==> src/rtl/uart_pkg.sv <==
// uart_pkg: shared widths and receiver state encoding for the UART link.
package uart_pkg;
  localparam int MSG_W = 15;
  localparam int FRAME_LEN = MSG_W + 2;
  typedef enum logic [1:0] {WAIT_HIGH, IDLE, DATA, STOP} rx_state_e;
endpackage

==> src/rtl/uart_rx_buf.sv <==
// uart_rx_buf: one-entry valid/ready holding buffer with overrun flag.
module uart_rx_buf #(
  parameter int W = 15
) (
  input  logic         clk,
  input  logic         rst,
  input  logic         push_i,
  input  logic [W-1:0] data_i,
  input  logic         ready_i,
  output logic [W-1:0] data_o,
  output logic         valid_o,
  output logic         overrun_o
);
  logic [W-1:0] data_q, data_d;
  logic valid_q, valid_d, ovr_q, ovr_d, load;
  always_comb begin
    load    = push_i && (!valid_q || ready_i);
    data_d  = load ? data_i : data_q;
    valid_d = load || (valid_q && !ready_i);
    ovr_d   = push_i && valid_q && !ready_i;
  end
  always_ff @(posedge clk) begin
    if (rst) begin
      data_q  <= '0;
      valid_q <= 1'b0;
      ovr_q   <= 1'b0;
    end else begin
      data_q  <= data_d;
      valid_q <= valid_d;
      ovr_q   <= ovr_d;
    end
  end
  assign data_o    = data_q;
  assign valid_o   = valid_q;
  assign overrun_o = ovr_q;
endmodule

==> src/rtl/uart_rx.sv <==
// uart_rx: one-bit-per-cycle UART receiver feeding a one-entry output buffer.
module uart_rx
  import uart_pkg::*;
#(
  parameter int MSG_W = uart_pkg::MSG_W
) (
  input  logic             clk_rx,
  input  logic             rst_rx,
  input  logic             msg_in_rx,
  input  logic             ready_rx,
  output logic [MSG_W-1:0] msg_out_rx,
  output logic             valid_rx,
  output logic             frame_err_rx,
  output logic             overrun_rx
);
  localparam int CW = (MSG_W > 1) ? $clog2(MSG_W) : 1;
  rx_state_e st_q, st_d;
  logic [CW-1:0] cnt_q, cnt_d;
  logic [MSG_W-1:0] sh_q, sh_d;
  logic ferr_q, ferr_d, push, last;
  assign last = cnt_q == CW'(MSG_W - 1);
  always_comb begin
    st_d   = st_q;
    cnt_d  = cnt_q;
    sh_d   = sh_q;
    ferr_d = 1'b0;
    push   = 1'b0;
    case (st_q)
      WAIT_HIGH: st_d = msg_in_rx ? IDLE : WAIT_HIGH;
      IDLE: begin
        st_d  = msg_in_rx ? IDLE : DATA;
        cnt_d = msg_in_rx ? cnt_q : '0;
      end
      DATA: begin
        sh_d  = {sh_q[MSG_W-2:0], msg_in_rx};
        cnt_d = last ? cnt_q : cnt_q + 1'b1;
        st_d  = last ? STOP : DATA;
      end
      STOP: begin
        // a low stop bit must not be mistaken for the next start bit
        push   = msg_in_rx;
        ferr_d = !msg_in_rx;
        st_d   = msg_in_rx ? IDLE : WAIT_HIGH;
      end
      default: st_d = WAIT_HIGH;
    endcase
  end
  always_ff @(posedge clk_rx) begin
    if (rst_rx) begin
      st_q   <= WAIT_HIGH;
      cnt_q  <= '0;
      sh_q   <= '0;
      ferr_q <= 1'b0;
    end else begin
      st_q   <= st_d;
      cnt_q  <= cnt_d;
      sh_q   <= sh_d;
      ferr_q <= ferr_d;
    end
  end
  assign frame_err_rx = ferr_q;
  uart_rx_buf #(.W(MSG_W)) u_buf (
    .clk      (clk_rx),
    .rst      (rst_rx),
    .push_i   (push),
    .data_i   (sh_q),
    .ready_i  (ready_rx),
    .data_o   (msg_out_rx),
    .valid_o  (valid_rx),
    .overrun_o(overrun_rx)
  );
endmodule

==> config.mk <==
export PLATFORM = asap7
export DESIGN_NAME = uart_rx
export DESIGN_NICKNAME = d
export VERILOG_FILES = /design/src/rtl/uart_pkg.sv /design/src/rtl/uart_rx_buf.sv /design/src/rtl/uart_rx.sv
export SDC_FILE = /design/constraint.sdc
export NUM_CORES = 1
export LEC_CHECK = 0
export ABC_CLOCK_PERIOD_IN_PS = 190
export BUFFER_PORTS_ARGS = -buffer_cell BUFx4_ASAP7_75t_R
export CAP_MARGIN = 10
export CORE_MARGIN = 2.5
export CORE_UTILIZATION = 40
export CORNER = BC
export CTS_BUF_LIST = BUFx8_ASAP7_75t_R
export CTS_CLUSTER_DIAMETER = 20
export CTS_CLUSTER_SIZE = 16
export DETAILED_ROUTE_END_ITERATION = 12
export PLACE_DENSITY = 0.63
export SLEW_MARGIN = 20
export SYNTH_ARGS = -nofsm -noshare
export SYNTH_HDL_FRONTEND = slang
export SYNTH_SLANG_ARGS = --single-unit
==> constraint.sdc <==
# times in ps, capacitances in fF
create_clock -name clk_rx -period 190 [get_ports clk_rx]
set_input_delay 19 -clock clk_rx [delete_from_list [all_inputs] [get_ports clk_rx]]
set_output_delay 19 -clock clk_rx [all_outputs]
set_load 1 [all_outputs]
==> summary.md, run 1 <==
| Metric | Value |
|---|---|
| Outcome | finished clean |
| Clock Path Buffers | 2 |
| RSZ-0062 raised after global routing | false |
| Pwr dens | 23,380 nW/um^2 |
| 1st-iter DRT viols | 33 |
| Initial Util | between 40% and 50% |
| Chip width | 12.58 um |
| Adder-cell share of the synthesized area | 0% |
| M2 WL | about 140 um |
| Routed M3 length | between 150 and 200 um |
| Cell depth of the worst setup path | 5 |
| First drt pass iteration count | 2 |
| IO Port Bufs | 21 |
| Routed Antenna Nets | 0 |
| Peak supply drop | between 6000 and 7000 uV |
| Root Driver | BUFx8 |
| GRT Overall Usage | 2.831% |
| Crit path launch type | flop |
| Vias post-DR | 1,415 |
| Mapped Nets | around 180 |
| Post-synth top area share | between 40% and 50% |
| Period utilisation layout | around 85% |
| Setup Buffers After CTS | 0 |
| Slowest stage delay, CP | ~55 ps |
| CP Data Arrival Time | about 200 ps |
| Final hold violations | 0 |
| HPWL after DPL | 268.9 um |
| Hold Crit Class | in -> reg |
| Mean Syn Cell Area | 0.1320 sq um |
| Sequential share of the synthesized area | between 40% and 50% |
| Leak pwr | between 15 and 20 nW |
| XOR/XNOR Fraction of Synth Area | 0% |
| RR Startpoint | st_q[0] |
| Max layer used | M5 |
| Simple logic cell fraction of the synthesized area | between 10% and 20% |
| Largest family of logic cells by synthesized area | compound AO/OA/AOI/OAI gates |
| Routability cong. | 0.4892 |
| Largest net degree at the start of global routing | 31 |
| R2r setup slk | between 20 and 30 ps |
| Core area | 54.72 sq um |
| # H-tree levels | 2 |
| Die area | about 160 sq um |
| Nets | 200 |
| Count leader, synth | DFFHQNx1 |
| Worst slew margin | 76.90% |
| Vias in the first global route | between 1,000 and 1,500 |
| Final TNS setup | 0 ps |
| Critical path buffer and inverter count | 2 |
| Clock sinks | 39 |
| Final slew viol count | 0 |
| Yosys warns | 1 |
| Synth unique cells | 19 |
| Top cell type by total area after synthesis | DFFHQNx1 |
| Final WL | roughly 350 um |
| Worst-Skew Late Latency | around 35 ps |
| Crit path time final | approximately 160 ps |
| CP max-delay cell | DFFHQNx1 |
| Layout cell share with drive strength beyond 1 | between 30% and 40% |
| Placed Cells | around 240 |
| CP endpoint kind | flop |
| CP cell instances | INVx2, AND4x2, BUFx6f, NAND2x1, OA211x2 |
| Dpl cell area | roughly 26 sq um |
| Commonest cells post-synth | 39 x DFFHQNx1, 33 x INVx1, 31 x NAND2x1, 31 x OA211x2, 8 x BUFx2 |
| Synth async-reset ratio | 0% |
| Number of max-cap violations | 0 |
| CTS tree | done |
| Setup CP Type | reg -> reg |
| First-pass GRT wire length | 597 um |
| Worst Max-Slew Pin Slew | 73.91 ps |
| Worst-path fanout max | 30 |
| Origin of the worst setup path | st_q[0] |
| Worst R2R Path Depth | 5 |
| Compound-gate portion of the synthesized area | about a fifth |
| Max Freq | about 6000 MHz |
| Row Count | 27 |
| Vias/cell | roughly 5.6 |
| Worst path required time | roughly 220 ps |
| M4 wire len | between 15 and 20 um |
| Area grow syn2layout | 19.62% |
| Clock skew | 1.373 ps |
| Top FF cell, synth | DFFHQNx1 |
| Ports | 22 |
| Routed len/inst | approximately 1.4 um |
| Num CTS Buffers | 5 |
| Clock slew at reported path FFs | between 10 and 15 ps |
| Final Instance Count excl. Fillers | approximately 250 |
| Setup crit end | u_buf.data_o[12] |
| Count of final setup violators | 0 |
| DR DRC count | 0 |
| Ranking of synthesized cells by area | DFFHQNx1 50%, OA211x2 16%, NAND2x1 12% |
| Die H | 12.58 um |
| Post-Syn Area | between 20 and 25 sq um |
| Worst r2r dst | u_buf.data_o[12] |
| N_diodes | 0 |
| Design area | between 20 and 30 sq um |
| Min-delay src | msg_in_rx |
| CP top delay family | flip-flops |
| Total global routing overflow | 0 |
| Post-Syn Instances | 174 |
| Seq cells post-synth | 39 |
-- through the flow --
stage          total power, mW  setup WS (ps)  hold slack (ps)  utilization (%)
2_1_floorplan           0.3743          40.82            22.66                -
3_3_place_gp            0.3808          31.10            34.31            47.75
3_5_place_dp            0.3815          28.62            34.90            47.75
4_1_cts                 0.6458          34.59            4.169            50.20
5_1_grt                 0.6567          25.48            4.405            50.20
6_report                0.6423          28.10            4.473            50.20
-- cell families (layout without fill, tap and decap cells) --
kind of cell           after synthesis  after routing
AO/OA/AOI/OAI                       41             41
AND/OR/NAND/NOR                     48             48
buffers and inverters               46             69
flip-flops                          39             39
-- worst reg2reg max path: cells and delay by family (launching register included) --
family	cells	stage delay (ps)
compound gates	1	26
buf+inv	2	31
flops	1	55
simple gates	2	48
-- routing by layer --
layer	vias to the layer above	track usage, %
M1	609	-
M4	19	1.252
M7	-	0
M2	731	5.484
M3	56	5.842
M6	0	0
M5	0	1.152
-- power breakdown --
part	total, mW	switching (mW)	internal, mW
clock network	0.270	0.103	0.167
registers	0.332	0.00846	0.324
logic	0.0400	0.0201	0.0198
total	0.642	0.131	0.511
-- layout by cell type (no fill, tap or decap), types with 4 or more instances in the layout --
cell / synthesis / layout
DFFHQNx1: 39 / 39
INVx1: 33 / 34
OA21x2: 4 / 4
NAND2x1: 31 / 31
AND3x1: 4 / 4
BUFx8: 0 / 7
OA211x2: 31 / 31
BUFx4: 0 / 21
-- what timing repair did --
action / in CTS / in global routing
hold buffers: 1 / 0
resized for setup: 0 / 0
endpoints found under the hold margin: 3 / 0
-- flip-flops by register name (all words and copies together), names as in the netlist --
| signal | cells |
|---|---|
| sh_q | 15 |
| u_buf.data_o | 15 |
| cnt_q | 4 |
| st_q | 2 |
| frame_err_rx | 1 |
| u_buf.overrun_o | 1 |
| u_buf.valid_o | 1 |
-- cell type report --
| class | instances | area [sq um] |
|---|---|---|
| Sequential cell | 39 | 11.37 |
| Clock buffer | 7 | 1.225 |
| Tap cell | 54 | 1.575 |
| Fill cell | 307 | 27.25 |
| Clock inverter | 1 | 0.04374 |
| Timing Repair Buffer | 26 | 2.683 |
| Inverter | 35 | 1.560 |
| Multi-Input combinational cell | 89 | 9.010 |
-- worst min-delay path by stage --
stage / end / slack (ps) / depth (start not counted)
after floorplan: frame_err_rx / 23 / 2
after global placement: u_buf.valid_o / 34 / 2
after detailed placement: u_buf.valid_o / 35 / 2
after CTS: frame_err_rx / 4 / 3
after global routing: frame_err_rx / 4 / 3
final: frame_err_rx / 4 / 3
Power figures use the tool's default switching activity.
==> run 2: changes to the inputs <==
--- a/config.mk
+++ b/config.mk
@@ -8,14 +8,16 @@
 export ABC_CLOCK_PERIOD_IN_PS = 190
 export BUFFER_PORTS_ARGS = -buffer_cell BUFx4_ASAP7_75t_R
 export CAP_MARGIN = 10
+export CELL_PAD_IN_SITES_DETAIL_PLACEMENT = 0
+export CELL_PAD_IN_SITES_GLOBAL_PLACEMENT = 2
 export CORE_MARGIN = 2.5
-export CORE_UTILIZATION = 40
+export CORE_UTILIZATION = 39
 export CORNER = BC
 export CTS_BUF_LIST = BUFx8_ASAP7_75t_R
 export CTS_CLUSTER_DIAMETER = 20
 export CTS_CLUSTER_SIZE = 16
 export DETAILED_ROUTE_END_ITERATION = 12
-export PLACE_DENSITY = 0.63
+export PLACE_DENSITY_LB_ADDON = 0.1
 export SLEW_MARGIN = 20
 export SYNTH_ARGS = -nofsm -noshare
 export SYNTH_HDL_FRONTEND = slang
==> summary.md, run 2 (same netlist as run 1, synthesis figures left out) <==
| Metric | Value |
|---|---|
| Clock Path Buffers | 2 (unchanged) |
| Final WL | 379 um (+7.1%) |
| Routed len/inst | 1.516 um (+7.5%) |
| Count of final setup violators | 0 (unchanged) |
| Design area | 27.29 sq um (-0.64%) |
| M2 WL | 173 um (+25%) |
| Vias post-DR | 1,407 (-0.57%) |
| Vias/cell | 5.628 (-0.17%) |
| Leak pwr | 18.64 nW (-0.81%) |
| Max Freq | 6360 MHz (+3.0%) |
| CTS tree | done |
| Num CTS Buffers | 5 (unchanged) |
| Routability cong. | 0.4919 (+0.55%) |
| Clock sinks | 39 (unchanged) |
| Post_cts resized | 0 (unchanged) |
| Layout cell share with drive strength beyond 1 | 38.27% (+0.19 points) |
| Vias in the first global route | 1,310 (-3.8%) |
| Total power | 628.5 uW (-2.1%) |
| Row Count | 27 (unchanged) |
| HPWL after DPL | 263.8 um (-1.9%) |
| Core area | 55.51 sq um (+1.4%) |
| Max layer used | M5 |
| Root Driver | BUFx8 |
| R2r setup slk | 33 ps (+5 ps) |
| # fillers | 289 (-5.9%) |
| N_diodes | 0 (unchanged) |
| Routed Antenna Nets | 0 (unchanged) |
| Area grow syn2layout | 18.86% |
| Worst path required time | 224 ps (about the same) |
| IO Port Bufs | 21 (unchanged) |
| Commonest non-fill, non-tap cell in the layout | DFFHQNx1 |
| Peak supply drop | 5702 uV (-7.2%) |
| Total global routing overflow | 0 (unchanged) |
| CP Data Arrival Time | 191 ps (-5 ps) |
| GRT Overall Usage | 2.996% (+0.16 points) |
| Worst-Skew Late Latency | 36 ps (about the same) |
| Clock slew at reported path FFs | 12 ps (about the same) |
| Largest net degree at the start of global routing | 31 (unchanged) |
| Hold Crit Class | in -> reg |
| Setup Buffers After CTS | 0 (unchanged) |
| First drt pass iteration count | 2 (unchanged) |
| Worst Max-Slew Pin Slew | 51.59 ps (-22.32 ps) |
| Crit path launch type | flop |
| Crit path time final | 157.2 ps (-4.670 ps) |
| Nets | 199 (-0.50%) |
| Final hold violations | 0 (unchanged) |
| Die area | 160.6 sq um (+1.5%) |
| M4 wire len | 31 um (+63%) |
| Final TNS setup | 0 ps (unchanged) |
| Final slew viol count | 0 (unchanged) |
| Commonest cells after routing, fill and taps aside | 39 x DFFHQNx1, 33 x INVx1, 31 x NAND2x1, 31 x OA211x2, 21 x BUFx4 |
| Period utilisation layout | 82.75% (-2.5 points) |
| # H-tree levels | 2 (unchanged) |
| Setup CP Type | reg -> reg |
| Sequential cell area | 11.37 sq um (unchanged) |
| DR DRC count | 0 (unchanged) |
| Multi-input logic area | 9.010 sq um (unchanged) |
| RSZ-0062 raised after global routing | false |
| Outcome | finished clean |
| Routed M3 length | 161 um (-11%) |
| Chip width | 12.67 um (+0.77%) |
| First-pass GRT wire length | 630 um (+5.5%) |
| Pwr dens | 23,030 nW/um^2 (-1.5%) |
| Clock skew | 1.429 ps (+0.05554 ps) |
| Initial Util | 41.37% (-0.60 points) |
| Ports | 22 (unchanged) |
| Worst-path fanout max | 30 (unchanged) |
| CP endpoint kind | flop |
| Number of max-cap violations | 0 (unchanged) |
| Worst slew margin | 83.88% (+7.0 points) |
| 1st-iter DRT viols | 46 (+39%) |
| Dpl cell area | 26.04 sq um (-0.33%) |
| Die H | 12.67 um (+0.77%) |
-- run 2: timing repair --
action / 4_1_cts / 5_1_grt
hold buffers: 1 / 0
endpoints found under the setup margin: 0 / 0
hold endpoints to repair: 3 / 0
-- run 2: metrics by stage --
step	utilization, %	std cells	setup WS (ps)	hold slack (ps)
finish	49.17	250	32.77	4.058
global route	49.17	250	26.90	3.527
CTS	49.17	250	33.66	3.677
detailed placement	46.91	241	27.77	34.76
global placement	46.91	241	30.15	34.50
floorplan	-	174	40.82	22.66
-- run 2: worst paths after layout --
check,startpoint,end,cells after the start
worst max-delay path,st_q[0],u_buf.data_o[7],5
worst min-delay path,msg_in_rx,frame_err_rx,3
worst max register to register,st_q[0],u_buf.data_o[7],5
worst min register to register,cnt_q[2],cnt_q[2],2
-- run 2: power by group --
group          internal, mW  switching (mW)
logic                0.0193          0.0201
registers             0.323         0.00855
clock network         0.147           0.110
-- run 2: area by class of cell --
| type | instances | area share, % |
|---|---|---|
| flip-flops and latches | 39 | 41.67 |
| multi-input cells | 89 | 33.01 |
| repair buffers | 25 | 9.509 |
| well taps | 54 | 5.769 |
| inverters | 35 | 5.716 |
| clock buffers | 6 | 3.846 |
| clock inverters | 2 | 0.4808 |
-- run 2: layer usage --
layer | track usage [%] | vias up
M7 | 0 | -
M6 | 0 | 0
M5 | 1.071 | 0
M4 | 1.905 | 15
M3 | 4.852 | 49
M2 | 6.960 | 736
M1 | - | 607
-- run 2: critical path, stage by stage (launching register included) --
cell      delay, ps
DFFHQNx1         55
INVx2            11
AND4x2           27
BUFx6f           23
NAND2x1           8
OA211x2          26
==> run 3: changes to the inputs <==
--- a/config.mk
+++ b/config.mk
@@ -5,13 +5,13 @@
 export SDC_FILE = /design/constraint.sdc
 export NUM_CORES = 1
 export LEC_CHECK = 0
-export ABC_CLOCK_PERIOD_IN_PS = 190
+export ABC_CLOCK_PERIOD_IN_PS = 140
 export BUFFER_PORTS_ARGS = -buffer_cell BUFx4_ASAP7_75t_R
 export CAP_MARGIN = 10
 export CELL_PAD_IN_SITES_DETAIL_PLACEMENT = 0
 export CELL_PAD_IN_SITES_GLOBAL_PLACEMENT = 2
 export CORE_MARGIN = 2.5
-export CORE_UTILIZATION = 39
+export CORE_UTILIZATION = 35
 export CORNER = BC
 export CTS_BUF_LIST = BUFx8_ASAP7_75t_R
 export CTS_CLUSTER_DIAMETER = 20
==> constraint.sdc (replaced) <==
# times in ps, capacitances in fF
create_clock -name clk_rx -period 140 [get_ports clk_rx]
set_input_delay 14 -clock clk_rx [delete_from_list [all_inputs] [get_ports clk_rx]]
set_output_delay 14 -clock clk_rx [all_outputs]
set_load 1 [all_outputs]
==> summary.md, run 3 (same netlist as run 1, synthesis figures left out) <==
| Metric | Value |
|---|---|
| Peak supply drop | 7557 uV (+33%) |
| Worst-Skew Late Latency | 36 ps (about the same) |
| Setup crit end | u_buf.data_o[14] |
| Slowest stage delay, CP | 39 ps (-16 ps) |
| Final Instance Count excl. Fillers | 271 (+8.4%) |
| Row Count | 29 (+7.4%) |
| Crit path time final | 146.5 ps (-10.71 ps) |
| Total global routing overflow | 0 (unchanged) |
| Origin of the worst setup path | u_buf.valid_o |
| Max layer used | M5 |
| Crit path launch type | flop |
| Cell depth of the worst setup path | 5 (unchanged) |
| Critical path buffer and inverter count | 1 (-1) |
| Fin worst setup slack | -6.519 ps (-39.29 ps) |
| Hold Crit Class | in -> reg |
| Final TNS setup | -70.60 ps (-70.60 ps) |
| Routability cong. | 0.5126 (+4.2%) |
| CP endpoint kind | flop |
| RR Startpoint | u_buf.valid_o |
| Pwr dens | 29,580 nW/um^2 (+28%) |
| Worst path required time | 174 ps (-50 ps) |
| Vias/cell | 5.303 (-5.8%) |
| Final slew viol count | 0 (unchanged) |
| Vias post-DR | 1,437 (+2.1%) |
| M4 wire len | 22 um (-29%) |
| Max Freq | 6825 MHz (+7.3%) |
| Commonest cells after routing, fill and taps aside | 39 x DFFHQNx1, 33 x INVx1, 31 x NAND2x1, 31 x OA211x2, 21 x BUFx4 |
| IO Port Bufs | 21 (unchanged) |
| Largest net degree at the start of global routing | 23 (-26%) |
| Ports | 22 (unchanged) |
| RSZ-0062 raised after global routing | true |
| Worst-path fanout max | 22 (-27%) |
| Routed len/inst | 1.395 um (-8.0%) |
| Final hold violations | 0 (unchanged) |
| Die H | 13.10 um (+3.4%) |
| Core area | 63.00 sq um (+14%) |
| M2 WL | 159 um (-8.1%) |
| GRT Overall Usage | 2.910% (-0.086 points) |
| R2r setup slk | -7 ps (-39 ps) |
| Initial Util | 36.45% (-4.9 points) |
| Hold Slack | 1.729 ps (-2.330 ps) |
| Worst Max-Slew Pin Slew | 40.21 ps (-11.38 ps) |
| Area grow syn2layout | 27.11% |
| Placed Cells | 260 (+7.9%) |
| Period utilisation layout | 104.7% (+22 points) |
| N_diodes | 0 (unchanged) |
| Worst slew margin | 87.43% (+3.6 points) |
| Clock Path Buffers | 2 (unchanged) |
| Layout cell share with drive strength beyond 1 | 43.66% (+5.4 points) |
| Commonest non-fill, non-tap cell in the layout | DFFHQNx1 |
| Final WL | 378 um (-0.26%) |
| First-pass GRT wire length | 625 um (-0.79%) |
| Root Driver | BUFx8 |
| CP top delay family | simple AND/OR/NAND/NOR gates |
| Clock slew at reported path FFs | 12 ps (about the same) |
| HPWL after DPL | 293.8 um (+11%) |
| Clock skew | 1.572 ps (+0.1427 ps) |
| Leak pwr | 20.95 nW (+12%) |
| First drt pass iteration count | 4 (+2) |
| Chip width | 13.10 um (+3.4%) |
| Worst R2R Path Depth | 5 (unchanged) |
| Clock sinks | 39 (unchanged) |
| Nets | 216 (+8.5%) |
| Outcome | complete, but fails checks |
| CP Data Arrival Time | 181 ps (-10 ps) |
| Failing checks | setup timing |
| DR DRC count | 0 (unchanged) |
| CP max-delay cell | DFFHQNx1 |
| Number of max-cap violations | 0 (unchanged) |
| Routed Antenna Nets | 0 (unchanged) |
| Num CTS Buffers | 5 (unchanged) |
| CP cell instances | OR2x2, AND4x2, BUFx12f, NAND2x1, OA211x2 |
| Count of final setup violators | 15 (+15) |
| Die area | 171.6 sq um (+6.9%) |
| Vias in the first global route | 1,395 (+6.5%) |
| Worst r2r dst | u_buf.data_o[14] |
| Final Core Density | 46.33% (-2.8 points) |
| Setup CP Type | reg -> reg |
| Routed M3 length | 187 um (+16%) |
| CTS tree | done |
| 1st-iter DRT viols | 48 (+4.3%) |
| # H-tree levels | 2 (unchanged) |
[run 3: worst min path at each step]
stage                     startpoint             to  slack, ps  depth (start not counted)
after floorplan            msg_in_rx   frame_err_rx         18                          2
after CTS                     rst_rx  u_buf.valid_o          2                          3
final                         rst_rx        st_q[1]          2                          3
after global routing          rst_rx        st_q[1]          1                          3
after global placement        rst_rx  u_buf.valid_o         29                          2
after detailed placement      rst_rx  u_buf.valid_o         29                          2
[run 3: metal layers]
metal	vias up	GRT usage, %
M4	18	1.463
M6	0	0
M5	0	0.8422
M7	-	0
M2	741	6.061
M1	641	-
M3	37	5.785
[run 3: tightest hold or removal path, stage by stage]
cell and delay, ps:
BUFx2 10, BUFx4 19, AOI21x1 6
[run 3: where the power goes]
part	total [mW]	internal (mW)	switching [mW]
clock network	0.346	0.200	0.147
registers	0.450	0.439	0.0107
logic	0.0677	0.0367	0.0310
total	0.864	0.675	0.188
[run 3: through the flow]
stage | area (sq um) | power (mW) | setup slack, ps
floorplan | 23.05 | 0.5090 | -6.666
global placement | 27.59 | 0.5277 | -9.022
detailed placement | 27.59 | 0.5282 | -11.00
CTS | 29.12 | 0.8696 | -4.808
global route | 29.19 | 0.8867 | -9.281
finish | 29.19 | 0.8635 | -6.519
[run 3: repair_timing]
item | in CTS | in global routing
hold endpoints to repair | 4 | 0
endpoints found under the setup margin | 15 | 26
resized for setup | 1 | 2
setup buffers | 1 | 0
hold buffers | 2 | 0
[run 3: cell type report]
class	count	area [sq um]
Sequential cell	39	11.37
Fill cell	339	33.81
Timing Repair Buffer	42	4.301
Clock inverter	2	0.1312
Tap cell	58	1.691
Inverter	35	1.560
Multi-Input combinational cell	89	9.083
Clock buffer	6	1.050
